[config.mk]
export PLATFORM = asap7
export DESIGN_NAME = dft_probe_collector
export DESIGN_NICKNAME = d
export VERILOG_FILES = /design/src/rtl/dft_probe_collector.sv
export SDC_FILE = /design/constraint.sdc
export NUM_CORES = 1
export LEC_CHECK = 0
export ABC_AREA = 1
export BUFFER_PORTS_ARGS = -buffer_cell BUFx2_ASAP7_75t_R
export CAP_MARGIN = 15
export CELL_PAD_IN_SITES_DETAIL_PLACEMENT = 2
export CELL_PAD_IN_SITES_GLOBAL_PLACEMENT = 2
export CORE_AREA = 1 1 12.7 12.9
export CORNER = TC
export DETAILED_ROUTE_END_ITERATION = 8
export DIE_AREA = 0 0 13.7 13.9
export GPL_TIMING_DRIVEN = 0
export PLACE_DENSITY_LB_ADDON = 0.15
export SYNTH_ARGS = -nofsm -noshare
export SYNTH_HDL_FRONTEND = slang
export SYNTH_SLANG_ARGS = --single-unit
[constraint.sdc]
# times in ps, capacitances in fF
create_clock -name clk -period 300 [get_ports clk]
set_input_delay 45 -clock clk [delete_from_list [all_inputs] [get_ports clk]]
set_output_delay 45 -clock clk [all_outputs]
set_load 1 [all_outputs]
[src/rtl/dft_probe_collector.sv]
// DFT status-probe collector: enables probe cells, captures tdi, shifts out on tdo.
// Optional DFT_PROBE_PARITY_EN appends an even-parity bit after the data word.
module dft_probe_collector #(
  parameter int NPROBE = 16,
  parameter int SETTLE = 4,
  parameter logic [NPROBE-1:0] MASK_DEF = '1
) (
  input  logic              clk,
  input  logic              rst_n,
  input  logic              start,
  input  logic [NPROBE-1:0] chan_mask,
  output logic [NPROBE-1:0] ten,
  input  logic [NPROBE-1:0] tdi,
  output logic              tdo,
  output logic              tdo_valid,
  output logic              busy,
  output logic              done,
  input  logic              CELG,
  input  logic              CELSUB,
  input  logic              CELV
);

`ifdef DFT_PROBE_PARITY_EN
  localparam int SW = NPROBE + 1;
`else
  localparam int SW = NPROBE;
`endif
  localparam int CW = $clog2(SW + 1);

  typedef enum logic [2:0] {
    S_IDLE,
    S_ENABLE,
    S_CAPTURE,
    S_SHIFT,
    S_DONE
  } state_t;

  state_t state, state_n;

  logic [NPROBE-1:0] sync1, sync2;
  logic [NPROBE-1:0] mask_q, word;
  logic [SW-1:0]     sr, sr_load;
  logic [7:0]        scnt;
  logic [CW-1:0]     bcnt;
  logic              unused_rails;

  assign unused_rails = ^{CELG, CELSUB, CELV};

  assign word = sync2 & mask_q;

`ifdef DFT_PROBE_PARITY_EN
  assign sr_load = {^word, word};
`else
  assign sr_load = word;
`endif

  // tdi is asynchronous to clk
  always_ff @(posedge clk or negedge rst_n) begin
    if (!rst_n) begin
      sync1 <= '0;
      sync2 <= '0;
    end else begin
      sync1 <= tdi;
      sync2 <= sync1;
    end
  end

  always_ff @(posedge clk or negedge rst_n) begin
    if (!rst_n) state <= S_IDLE;
    else        state <= state_n;
  end

  always_comb begin
    state_n = state;
    unique case (state)
      S_IDLE:    if (start) state_n = S_ENABLE;
      S_ENABLE:  if (scnt == '0) state_n = S_CAPTURE;
      S_CAPTURE: state_n = S_SHIFT;
      S_SHIFT:   if (bcnt == '0) state_n = S_DONE;
      S_DONE:    state_n = S_IDLE;
      default:   state_n = S_IDLE;
    endcase
  end

  always_ff @(posedge clk or negedge rst_n) begin
    if (!rst_n) begin
      mask_q <= MASK_DEF;
      scnt   <= '0;
      bcnt   <= '0;
      sr     <= '0;
    end else begin
      unique case (state)
        S_IDLE: begin
          if (start) begin
            mask_q <= chan_mask;
            scnt   <= 8'(SETTLE - 1);
          end
        end
        S_ENABLE: begin
          if (scnt != '0) scnt <= scnt - 1'b1;
        end
        S_CAPTURE: begin
          sr   <= sr_load;
          bcnt <= CW'(SW - 1);
        end
        S_SHIFT: begin
          sr <= sr >> 1;
          if (bcnt != '0) bcnt <= bcnt - 1'b1;
        end
        default: ;
      endcase
    end
  end

  // outputs decode registered state only, so reset clears them at once
  always_comb begin
    ten       = '0;
    tdo       = 1'b0;
    tdo_valid = 1'b0;
    busy      = 1'b1;
    done      = 1'b0;
    unique case (1'b1)
      (state == S_ENABLE),
      (state == S_CAPTURE): ten = mask_q;
      (state == S_SHIFT): begin
        ten       = mask_q;
        tdo       = sr[0];
        tdo_valid = 1'b1;
      end
      (state == S_DONE): done = 1'b1;
      default: busy = 1'b0;
    endcase
  end

endmodule

== Word-level counts from Yosys, hierarchy flattened ==
Index checks and enable logic that the tools add are counted.
Word-level totals
  memories: 0
  flip-flop bits (word level): 80
  latch bits: 0
  RAM bits: 0
  output and inout port bits: 20
  bits in read-only memories: 0
Cells by class
  reduce and logical (&&, ||, !) cells: 13
  shift-type cells: 0
  mux-type cells: 15
  magnitude comparators: 0
  $mul: 0
  add/sub/neg operators: 2
  equality and inequality tests: 9
  div/mod/pow operators: 0
  bitwise logic cells: 1
Operator list (number)
  one-hot mux 16 bit (2 select lines): 1
  bitwise AND 16 bit: 1
  2-to-1 mux 16 bit: 1
  2-to-1 mux 8 bit: 2
  one-hot mux 8 bit (2 select lines): 1
  one-hot mux 3 bit (4 select lines): 1
  != test 2 bit, second input constant: 5
  one-hot mux 5 bit (2 select lines): 1
  2-to-1 mux 3 bit: 3
  logical NOT 8 bit: 1
  nonzero test 8 bit: 1
  subtractor 8 x 1 -> 8 bit, second input constant: 1
  equality test 3 x 2 -> 1 bit, second input constant: 2
  AND reduction 3 bit: 2
  logical NOT 5 bit: 1
  2-to-1 mux 5 bit: 1
  nonzero test 5 bit: 1
  subtractor 5 x 1 -> 5 bit, second input constant: 1
  2-to-1 mux 1 bit: 4
  AND reduction 2 bit: 2
  nonzero test 2 bit: 2
  OR reduction 4 bit: 1
  equality test 3 x 1 -> 1 bit, second input constant: 1
  equality test 3 bit, second input constant: 1
  2 further kinds: 2

== Longest topological paths before layout ==
Gate-level depths: netlist of the first run.
  depth in word-level cells: 3
  mapped depth: 8
  gate-level depth less buffers: 7

== Worst setup path after synthesis of the first run ==
No wires, ideal clock.
  path kind: register to output
  from: register state[2]
  to: output port ten[10]
  path buffers: 2
  arrival: 218.5 ps
  cell stages (with the launch flop): 6
  path slack: 36.5 ps
  path through: DFFASRHQNx1 -> INVx1 -> AO21x1 -> BUFx2 -> BUFx3 -> NOR2x1
Between the ends
  cells in the longest elaborated chain, start to end: 3
RTL lines
  start: declaration: RTL line 38  | state_t state, state_n;
  start signal: assignment: RTL line 70  | else state <= state_n;
  equality test 3 x 1 -> 1 bit (tied with other cells): RTL line 123  | (state == S_ENABLE),
  OR reduction 3 bit (no source line) (*)
  2-to-1 mux 16 bit (*): RTL line 122  | unique case (1'b1)
  end: declaration: RTL line 12  | output logic [NPROBE-1:0] ten,
Every way passes the cells marked *; elsewhere a longest branch is shown, timed or not.

== Worst setup path after layout of the first run ==
  from: register state[1]
  to: output port ten[8]
Same word-level chain as after synthesis.

==> results_dict.tcl, run 1 <==
set metrics [dict create \
    routabilityCongestion 0.510 \
    fin_crit_sh_pct 101 \
    p_per_area_mw_per_mm2 6560 \
    drtPass1Iterations 4 \
    slew_violations 0 \
    grt_pass1_wl_microns 1980 \
    ys.flop_type "DFFASRHQNx1" \
    insertion_delay_ps 66 \
    setup_viol 10 \
    post_drt_wl_per_cell_microns 1.96 \
    async_reset_ff_share_pct 100 \
    swShare_pct 30.2 \
    rsz0062_at_grt "yes" \
    die_w_microns 13.7 \
    power.switching_mw 0.145 \
    cts_buffers 9 \
    drtIter0Drc 56 \
    drive_gt1_share_pct 34.8 \
    synthTopCellsByCount "80 x DFFASRHQNx1, 71 x NOR2x1, 46 x INVx1, 23 x NAND2x1, 20 x AO21x1" \
    power.share.clock_pct 43.2 \
    hold_path.class "in -> reg" \
    cts.htree.levels 3 \
    power.ir.vdd_worst_v 0.00339 \
    hpwl_microns 783 \
    fin_worst_skew_ps 4.07 \
    synth_top_area_share_pct 57.3 \
    holdWs_ps 9.90 \
    violations "setup timing" \
    p_seq_share_pct 48.7 \
    yosysMostFrequentCell "DFFASRHQNx1" \
    dieArea_sq_um 190 \
    postRouteAntennaNets 0 \
    ys_ff_latch 80 \
    grt_max_degree 32 \
    synth.area.top_cells "DFFASRHQNx1 57%, NOR2x1 12%, AO221x1 4.1%" \
    worstMarginPinSlew_ps 101 \
    via_per_inst 5.89 \
    yosys_warnings 1 \
    ys_seq_area_share_pct 57.3 \
    synth_area_sq_um 52.9 \
    synthToLayoutAreaGrowth_pct 37.9 \
    status "finished with violations" \
    die_h_microns 13.9 \
    cts_num_sinks 80 \
    vias 3757 \
    row_count 43 \
    yosys.area.top_type "DFFASRHQNx1" \
    n_antenna_cell 0 \
    start_util_pct 39.1 \
    pwr-share-comb_pct 8.2 \
    routed_wirelength_microns 1250 \
    relSlewSlack_pct 68.3 \
    postSynthCellCount 325 \
    power.leakage_nw 62.6 \
    setup_ws_ps -1.53 \
    cts_buffer_depth 2 \
    synth.distinct_cells 29 \
    track_usage_pct 8.32 \
    crit_path_end_kind "primary output" \
    io_buffers 54 \
    cp_data_required_time_ps 255 \
    grt_pass1_vias 3758 \
    timing_worst_setup_path_type "reg -> out" \
    overflow 0 \
    placed_cells 546 \
    cts_tree "built" \
    hold_viol 0 \
    ios 58 \
    syn_avg_cell_area_sq_um 0.163 \
    cp-start-kind "flip-flop" \
    post-route-min-period_ps 302 \
    max_freq_mhz 3320 \
    final_cells 638 \
    clockRootBuffer "BUFx4" \
    route.detailed.drc 0 \
    cp_max_fo 5 \
    drv_cap 0 \
    internal-power_mw 0.334 \
    nNetsFinal 585 \
    core_sq_um 135 \
    critical_path_arrival_ps 257 \
    clk_pin_slew_worst_paths_ps 28 \
]
[layout by cell type (no fill, tap or decap), drive strengths merged]
master / synthesis / routed
XOR2: 1 / 1
OR2: 2 / 2
TIEHI: 1 / 80
AO21: 20 / 20
DFFASRHQN: 80 / 80
AND4: 1 / 1
NOR2: 74 / 74
AND2: 3 / 3
BUF: 11 / 154
NAND3: 7 / 7
OR3: 1 / 1
AO221: 15 / 15
OAI21: 15 / 15
AND3: 4 / 4
AOI21: 12 / 12
AO32: 1 / 1
NAND2: 26 / 26
AO31: 1 / 1
INV: 50 / 55
[cell type report]
class                   instances  area (sq um)
clock inverters                 5         0.481
fillers                       893          62.4
inverters                      50          2.35
well taps                      86          2.51
tie cells                      80          3.50
plain buffers                   9          1.36
repair buffers                134          11.5
multi-input cells             183          19.7
clock buffers                  11          1.27
flip-flops and latches         80          30.3
[power groups by stage]
stage | sequential, mW | clock [mW] | combinational [mW]
2_1_floorplan | 0.240 | 0 | 0.00928
3_3_place_gp | 0.240 | 0 | 0.0243
3_5_place_dp | 0.240 | 0 | 0.0273
4_1_cts | 0.233 | 0.209 | 0.0382
5_1_grt | 0.233 | 0.220 | 0.0422
6_report | 0.233 | 0.207 | 0.0392
[routing by layer]
layer / share of wire, % / up-vias / track usage, % / routed length, microns
M7: 0 / - / 0 / 0
M6: 0 / 0 / 0 / 0
M5: 3.8 / 0 / 3.22 / 48
M4: 5.3 / 44 / 2.22 / 66
M3: 54 / 167 / 17.9 / 674
M2: 37 / 2156 / 17.2 / 460
M1: - / 1390 / - / -
[stage by stage]
stage                     setup slack [ps]  setup TNS (ps)  cell area (sq um)  power [mW]  util, %
after global routing                 -12.8            -194               73.0       0.495     53.9
after floorplan                       36.5               0               56.4       0.249        -
after detailed placement             -9.56           -74.8               63.5       0.268     46.9
after global placement               -8.58           -65.5               62.8       0.265     46.4
final                                -1.53           -6.98               73.0       0.479     53.9
after CTS                            -4.59           -47.8               71.8       0.480     53.0
[timing repair]
action,in CTS,in global routing
cloned,1,0
setup buffers,15,12
endpoints found under the setup margin,20,30
pin swaps,3,4
gates resized for setup,41,5
hold endpoints to repair,53,0
hold buffers,50,0
[worst paths after layout]
kind,slack (ps),depth (start not counted),end,start
worst min register to register,42,1,sync2[13]$_DFF_PN0_,sync1[13]$_DFF_PN0_
min in group asynchronous,18,3,bcnt[4]$_DFFE_PN0P_,rst_n
worst max-delay path,-2,6,ten[8],state[1]$_DFFE_PN0P_
worst min-delay path,10,3,sync1[14]$_DFF_PN0_,tdi[14]
worst max register to register,17,9,mask_q[11]$_DFFE_PN1P_,state[2]$_DFFE_PN0P_
max in group asynchronous,189,4,mask_q[11]$_DFFE_PN1P_,rst_n
[critical path, cell delays in order (launching register included)]
cell and delay [ps]:
DFFASRHQNx1 64, BUFx6f 25, AO21x1 24, BUFx6f 23, BUFx12f 21, NOR2x1 11, BUFx3 19
[logic make-up (layout without fill, tap and decap cells)]
logic type / after synthesis / in the layout / share of synthesized area [%]
compound gates: 64 / 64 / 14.0
other cells: 1 / 80 / 0.0826
flops: 80 / 80 / 57.3
buf+inv: 61 / 209 / 6.89
xor+xnor: 1 / 1 / 0.303
simple gates: 118 / 118 / 21.4
[flip-flops by register name (all words and copies together) (netlist names)]
name / count
sync2: 16
mask_q: 16
state: 3
bcnt: 5
sync1: 16
scnt: 8
sr: 16
Power figures use the tool's default switching activity.
==> run 2: changes to the inputs <==
==> constraint.sdc (replaced) <==
# times in ps, capacitances in fF
create_clock -name clk -period 280 [get_ports clk]
set_input_delay 28 -clock clk [delete_from_list [all_inputs] [get_ports clk]]
set_output_delay 28 -clock clk [all_outputs]
set_load 1 [all_outputs]
==> results_dict.tcl, run 2 (synthesis gave the netlist of run 1 again) <==
set metrics [dict create \
    cp_data_required_time_ps 252 \
    cp_max_fo 5 \
    drv_cap 0 \
    cts.htree.levels 3 \
    fin_crit_sh_pct 103 \
    slew_violations 0 \
    via_per_inst 5.99 \
    overflow 0 \
    hold_path.class "in -> async" \
    place_area_sq_um 63.5 \
    start_util_pct 39.1 \
    final_cell_area_sq_um 76.2 \
    post-route-min-period_ps 288 \
    postRouteAntennaNets 0 \
    setup_ws_ps -7.97 \
    post_drt_wl_per_cell_microns 2.22 \
    crit_path_end_kind "primary output" \
    routabilityCongestion 0.510 \
    nNetsFinal 620 \
    route.detailed.drc 0 \
    relSlewSlack_pct 63.7 \
    power.leakage_nw 66.9 \
    timing_worst_setup_path_type "reg -> out" \
    cp-start-kind "flip-flop" \
    status "finished with violations" \
    critical-path-top-delay-family "buffers and inverters" \
    setup_viol 16 \
    path_common_cell "BUFx6f" \
    fin_total_pwr_mw 0.528 \
    track_usage_pct 9.62 \
    critical_path_arrival_ps 260 \
    grt_pass1_vias 4055 \
    cts_buffers 9 \
    clk_pin_slew_worst_paths_ps 26 \
    final_common_cell "BUFx2" \
    dieArea_sq_um 190 \
    fin_worst_skew_ps 4.86 \
    drtPass1Iterations 4 \
    seqCellArea_sq_um 30.3 \
    drtIter0Drc 61 \
    drive_gt1_share_pct 39.4 \
    violations "setup timing" \
    crit_slowest_cell "DFFASRHQNx1" \
    clockRootBuffer "BUFx4" \
    rsz0062_at_grt "yes" \
    final_cell_mix "120 x BUFx2, 80 x DFFASRHQNx1, 80 x TIEHIx1, 56 x NOR2x1, 45 x INVx1" \
    ios 58 \
    crit_buf_inv 4 \
    insertion_delay_ps 67 \
    cts_num_sinks 80 \
    slowest_delay_ps 64 \
    cts_tree "built" \
    max_freq_mhz 3470 \
    routed_wirelength_microns 1490 \
    cts_buffer_depth 2 \
    grt_max_degree 32 \
    die_w_microns 13.7 \
    p_per_area_mw_per_mm2 6930 \
    wl_m2_microns 511 \
    multiInputGateArea_sq_um 20.0 \
    path_cells "BUFx6f -> AO21x1 -> BUFx6f -> BUFx12f -> NOR2x2 -> BUFx3" \
    core_sq_um 135 \
    hold_viol 0 \
    n_antenna_cell 0 \
    power.ir.vdd_worst_v 0.00361 \
    synthToLayoutAreaGrowth_pct 43.9 \
    worstMarginPinSlew_ps 116 \
    m3WireLength_microns 843 \
    grt_pass1_wl_microns 2250 \
    nFillCells 907 \
    row_count 43 \
    io_buffers 54 \
    vias 4034 \
    wl_m4_microns 78 \
    die_h_microns 13.9 \
    hpwl_microns 783 \
]
run 2: cell types whose count changed in the layout (fill, tap and decap cells not counted), sizes merged:
cell  before  now
BUF      154  189
run 2: worst register-to-register path, stage delays in order (launching register included):
cell	delay (ps)
DFFASRHQNx1	70
BUFx3	33
BUFx6f	21
NAND2x2	17
NOR2x2	21
NAND2x2	23
INVx6	15
BUFx12f	23
NOR2x1	19
AO21x1	18
run 2: per-stage QoR:
stage / setup TNS (ps) / std cells / util [%] / setup WS (ps) / hold slack (ps)
final: -84.7 / 673 / 56.2 / -7.97 / 5.26
after global routing: -277 / 673 / 56.2 / -19.1 / 3.15
after CTS: -112 / 662 / 55.1 / -8.73 / 3.90
after detailed placement: -106 / 546 / 46.9 / -12.6 / 33.5
after global placement: -95.5 / 544 / 46.4 / -11.6 / 33.4
after floorplan: 0 / 404 / - / 23.2 / 1.33
run 2: cell type report:
class,instances,area share (%)
Multi-Input combinational cell,183,26.2
Clock buffer,11,1.67
Tap cell,86,3.29
Timing Repair Buffer,169,18.7
Tie cell,80,4.59
Sequential cell,80,39.8
Inverter,50,3.10
Clock inverter,5,0.632
Buffer,9,1.93
run 2: final timing paths:
path,start,to,slack (ps),cells past startpoint
max,state[1]$_DFFE_PN0P_,ten[1],-8,6
min,rst_n,state[1]$_DFFE_PN0P_,5,4
max reg2reg,state[2]$_DFFE_PN0P_,mask_q[7]$_DFFE_PN1P_,6,9
min reg2reg,sync1[7]$_DFF_PN0_,sync2[7]$_DFF_PN0_,44,1
max in group asynchronous,rst_n,mask_q[0]$_DFFE_PN1P_,185,4
min in group clk,tdi[3],sync1[3]$_DFF_PN0_,8,4
run 2: report_power, final:
| part | total (mW) | switching [mW] | internal (mW) |
|---|---|---|---|
| clock | 0.226 | 0.134 | 0.0921 |
| sequential | 0.250 | 0.00305 | 0.247 |
| combinational | 0.0510 | 0.0263 | 0.0247 |
run 2: what timing repair did:
action                                  CTS  global route
resized for setup                        47            10
cloned                                    1             0
setup buffers                            17            12
hold buffers                             83             0
endpoints found under the setup margin   30            32
pin swaps                                 4             7
hold endpoints to repair                 54             0
run 2: per-layer routing:
layer	vias to the layer above	share of wire [%]	track usage (%)
M7	-	0	0
M6	0	0	0
M5	2	3.9	3.43
M4	48	5.2	2.20
M3	203	57	22.0
M2	2321	34	19.0
M1	1460	-	-
==> run 3: changes to the inputs <==
--- a/config.mk
+++ b/config.mk
@@ -16,6 +16,7 @@
 export DIE_AREA = 0 0 13.7 13.9
 export GPL_TIMING_DRIVEN = 0
 export PLACE_DENSITY_LB_ADDON = 0.15
+export RECOVER_POWER = 50
 export SYNTH_ARGS = -nofsm -noshare
 export SYNTH_HDL_FRONTEND = slang
 export SYNTH_SLANG_ARGS = --single-unit
==> results_dict.tcl, run 3 (synthesis gave the netlist of run 1 again) <==
set metrics [dict create \
    status "finished with violations" \
    violations "setup timing" \
    dieArea_sq_um 190 \
    path_common_cell "BUFx6f" \
    critical_path_arrival_ps 260 \
    die_h_microns 13.9 \
    final_cells 673 \
    routabilityCongestion 0.510 \
    fin_total_pwr_mw 0.525 \
    setup_ws_ps -7.95 \
    clk_pin_slew_worst_paths_ps 29 \
    start_util_pct 39.1 \
    synthToLayoutAreaGrowth_pct 42.9 \
    r2r-start "state[2]$_DFFE_PN0P_" \
    power.leakage_nw 65.9 \
    io_buffers 54 \
    row_count 43 \
    crit_path_end_kind "primary output" \
    cts.htree.levels 3 \
    relSlewSlack_pct 52.8 \
    clockRootBuffer "BUFx4" \
    grt_use_m2_pct 19.0 \
    overflow 0 \
    drive_gt1_share_pct 39.4 \
    hold_viol 0 \
    crit_buf_inv 4 \
    fin_worst_skew_ps 4.84 \
    final_common_cell "BUFx2" \
    routed_wirelength_microns 1490 \
    route.detailed.drc 0 \
    die_w_microns 13.7 \
    min_from "tdi[3]" \
    grt_busiest_layer "M3" \
    cts_buffers 9 \
    worstMarginPinSlew_ps 151 \
    final_util_pct 55.9 \
    n_antenna_cell 0 \
    timing_worst_setup_path_type "reg -> out" \
    path_cells "BUFx6f -> AO21x1 -> BUFx6f -> BUFx12f -> NOR2x1 -> BUFx3" \
    vias 4044 \
    fin_tns_setup_ps -80.1 \
    post_drt_wl_per_cell_microns 2.22 \
    drtPass1Iterations 4 \
    p_per_area_mw_per_mm2 6940 \
    cts_tree "built" \
    crit_slowest_cell "DFFASRHQNx1" \
    insertion_delay_ps 67 \
    cp_data_required_time_ps 252 \
    track_usage_pct 9.62 \
    slowest_delay_ps 64 \
    core_sq_um 135 \
    critical-path-top-delay-family "buffers and inverters" \
    postRouteAntennaNets 0 \
    m3_usage_pct 22.0 \
    ios 58 \
    post-route-min-period_ps 288 \
    setup_viol 16 \
    drtIter0Drc 56 \
    cp_max_fo 5 \
    cp-start-kind "flip-flop" \
    fin_crit_sh_pct 103 \
    nNetsFinal 620 \
    cts_buffer_depth 2 \
    placed_cells 546 \
    hold_path.class "in -> reg" \
    slew_violations 0 \
    crit_start "state[1]$_DFFE_PN0P_" \
    grt_pass1_vias 4055 \
    drv_cap 0 \
    max_freq_mhz 3470 \
    holdWs_ps 8.05 \
    via_per_inst 6.01 \
    final_cell_mix "123 x BUFx2, 80 x DFFASRHQNx1, 80 x TIEHIx1, 56 x NOR2x1, 45 x INVx1" \
    hpwl_microns 783 \
    nFillCells 911 \
    cts_num_sinks 80 \
    grt_util_m4_pct 2.20 \
    rsz0062_at_grt "yes" \
    grt_pass1_wl_microns 2250 \
    grt_max_degree 32 \
    power.ir.vdd_worst_v 0.00360 \
]
==> run 3: cell count changes in the layout (fill, tap and decap cells not counted) <==
cell and change:
BUFx16f -2, BUFx2 +3, BUFx3 -1
==> run 3: final cells by class <==
| class | instances | area [sq um] | area share [%] |
|---|---|---|---|
| tie cells | 80 | 3.50 | 4.63 |
| flip-flops and latches | 80 | 30.3 | 40.1 |
| clock inverters | 5 | 0.481 | 0.636 |
| repair buffers | 169 | 13.8 | 18.2 |
| inverters | 50 | 2.36 | 3.12 |
| well taps | 86 | 2.51 | 3.31 |
| clock buffers | 11 | 1.27 | 1.68 |
| multi-input cells | 183 | 20.0 | 26.4 |
| plain buffers | 9 | 1.47 | 1.95 |
==> run 3: tightest hold or removal path: cells and delay by family <==
kind	cells	cell delay [ps]
buf+inv	4	66
==> run 3: per-stage QoR <==
stage	setup slack, ps	area (sq um)
after floorplan	23.2	56.4
after global placement	-11.6	62.8
after detailed placement	-12.6	63.5
after CTS	-8.73	74.6
after global routing	-19.1	75.7
final	-7.95	75.7
==> run 3: final timing paths <==
check                                         end  slack [ps]  cells past startpoint
setup / recovery                           ten[8]          -8                      6
hold / removal                 sync1[3]$_DFF_PN0_           8                      4
setup reg to reg            mask_q[7]$_DFFE_PN1P_           5                      9
hold reg to reg                sync2[7]$_DFF_PN0_          44                      1
min in group asynchronous     scnt[6]$_DFFE_PN0P_          22                      4
max in group asynchronous  mask_q[10]$_DFFE_PN1P_         168                      4
==> run 3: per-layer routing <==
layer	vias to the layer above	wire length, microns
M7	-	0
M6	0	0
M3	201	845
M1	1460	-
M4	47	76
M5	2	58
M2	2334	514
==> run 3: report_power, final <==
part | switching (mW) | internal [mW]
registers | 0.00303 | 0.247
clock network | 0.134 | 0.0921
logic | 0.0260 | 0.0224
total | 0.163 | 0.362
==> run 3: what timing repair did <==
| action | in CTS | in global routing |
|---|---|---|
| endpoints found under the hold margin | 54 | 0 |
| gates resized for setup | 47 | 10 |
| setup buffers | 17 | 12 |
| gates cloned | 1 | 0 |
| pin swaps | 4 | 7 |
| hold buffers | 83 | 0 |
| endpoints found under the setup margin | 30 | 32 |
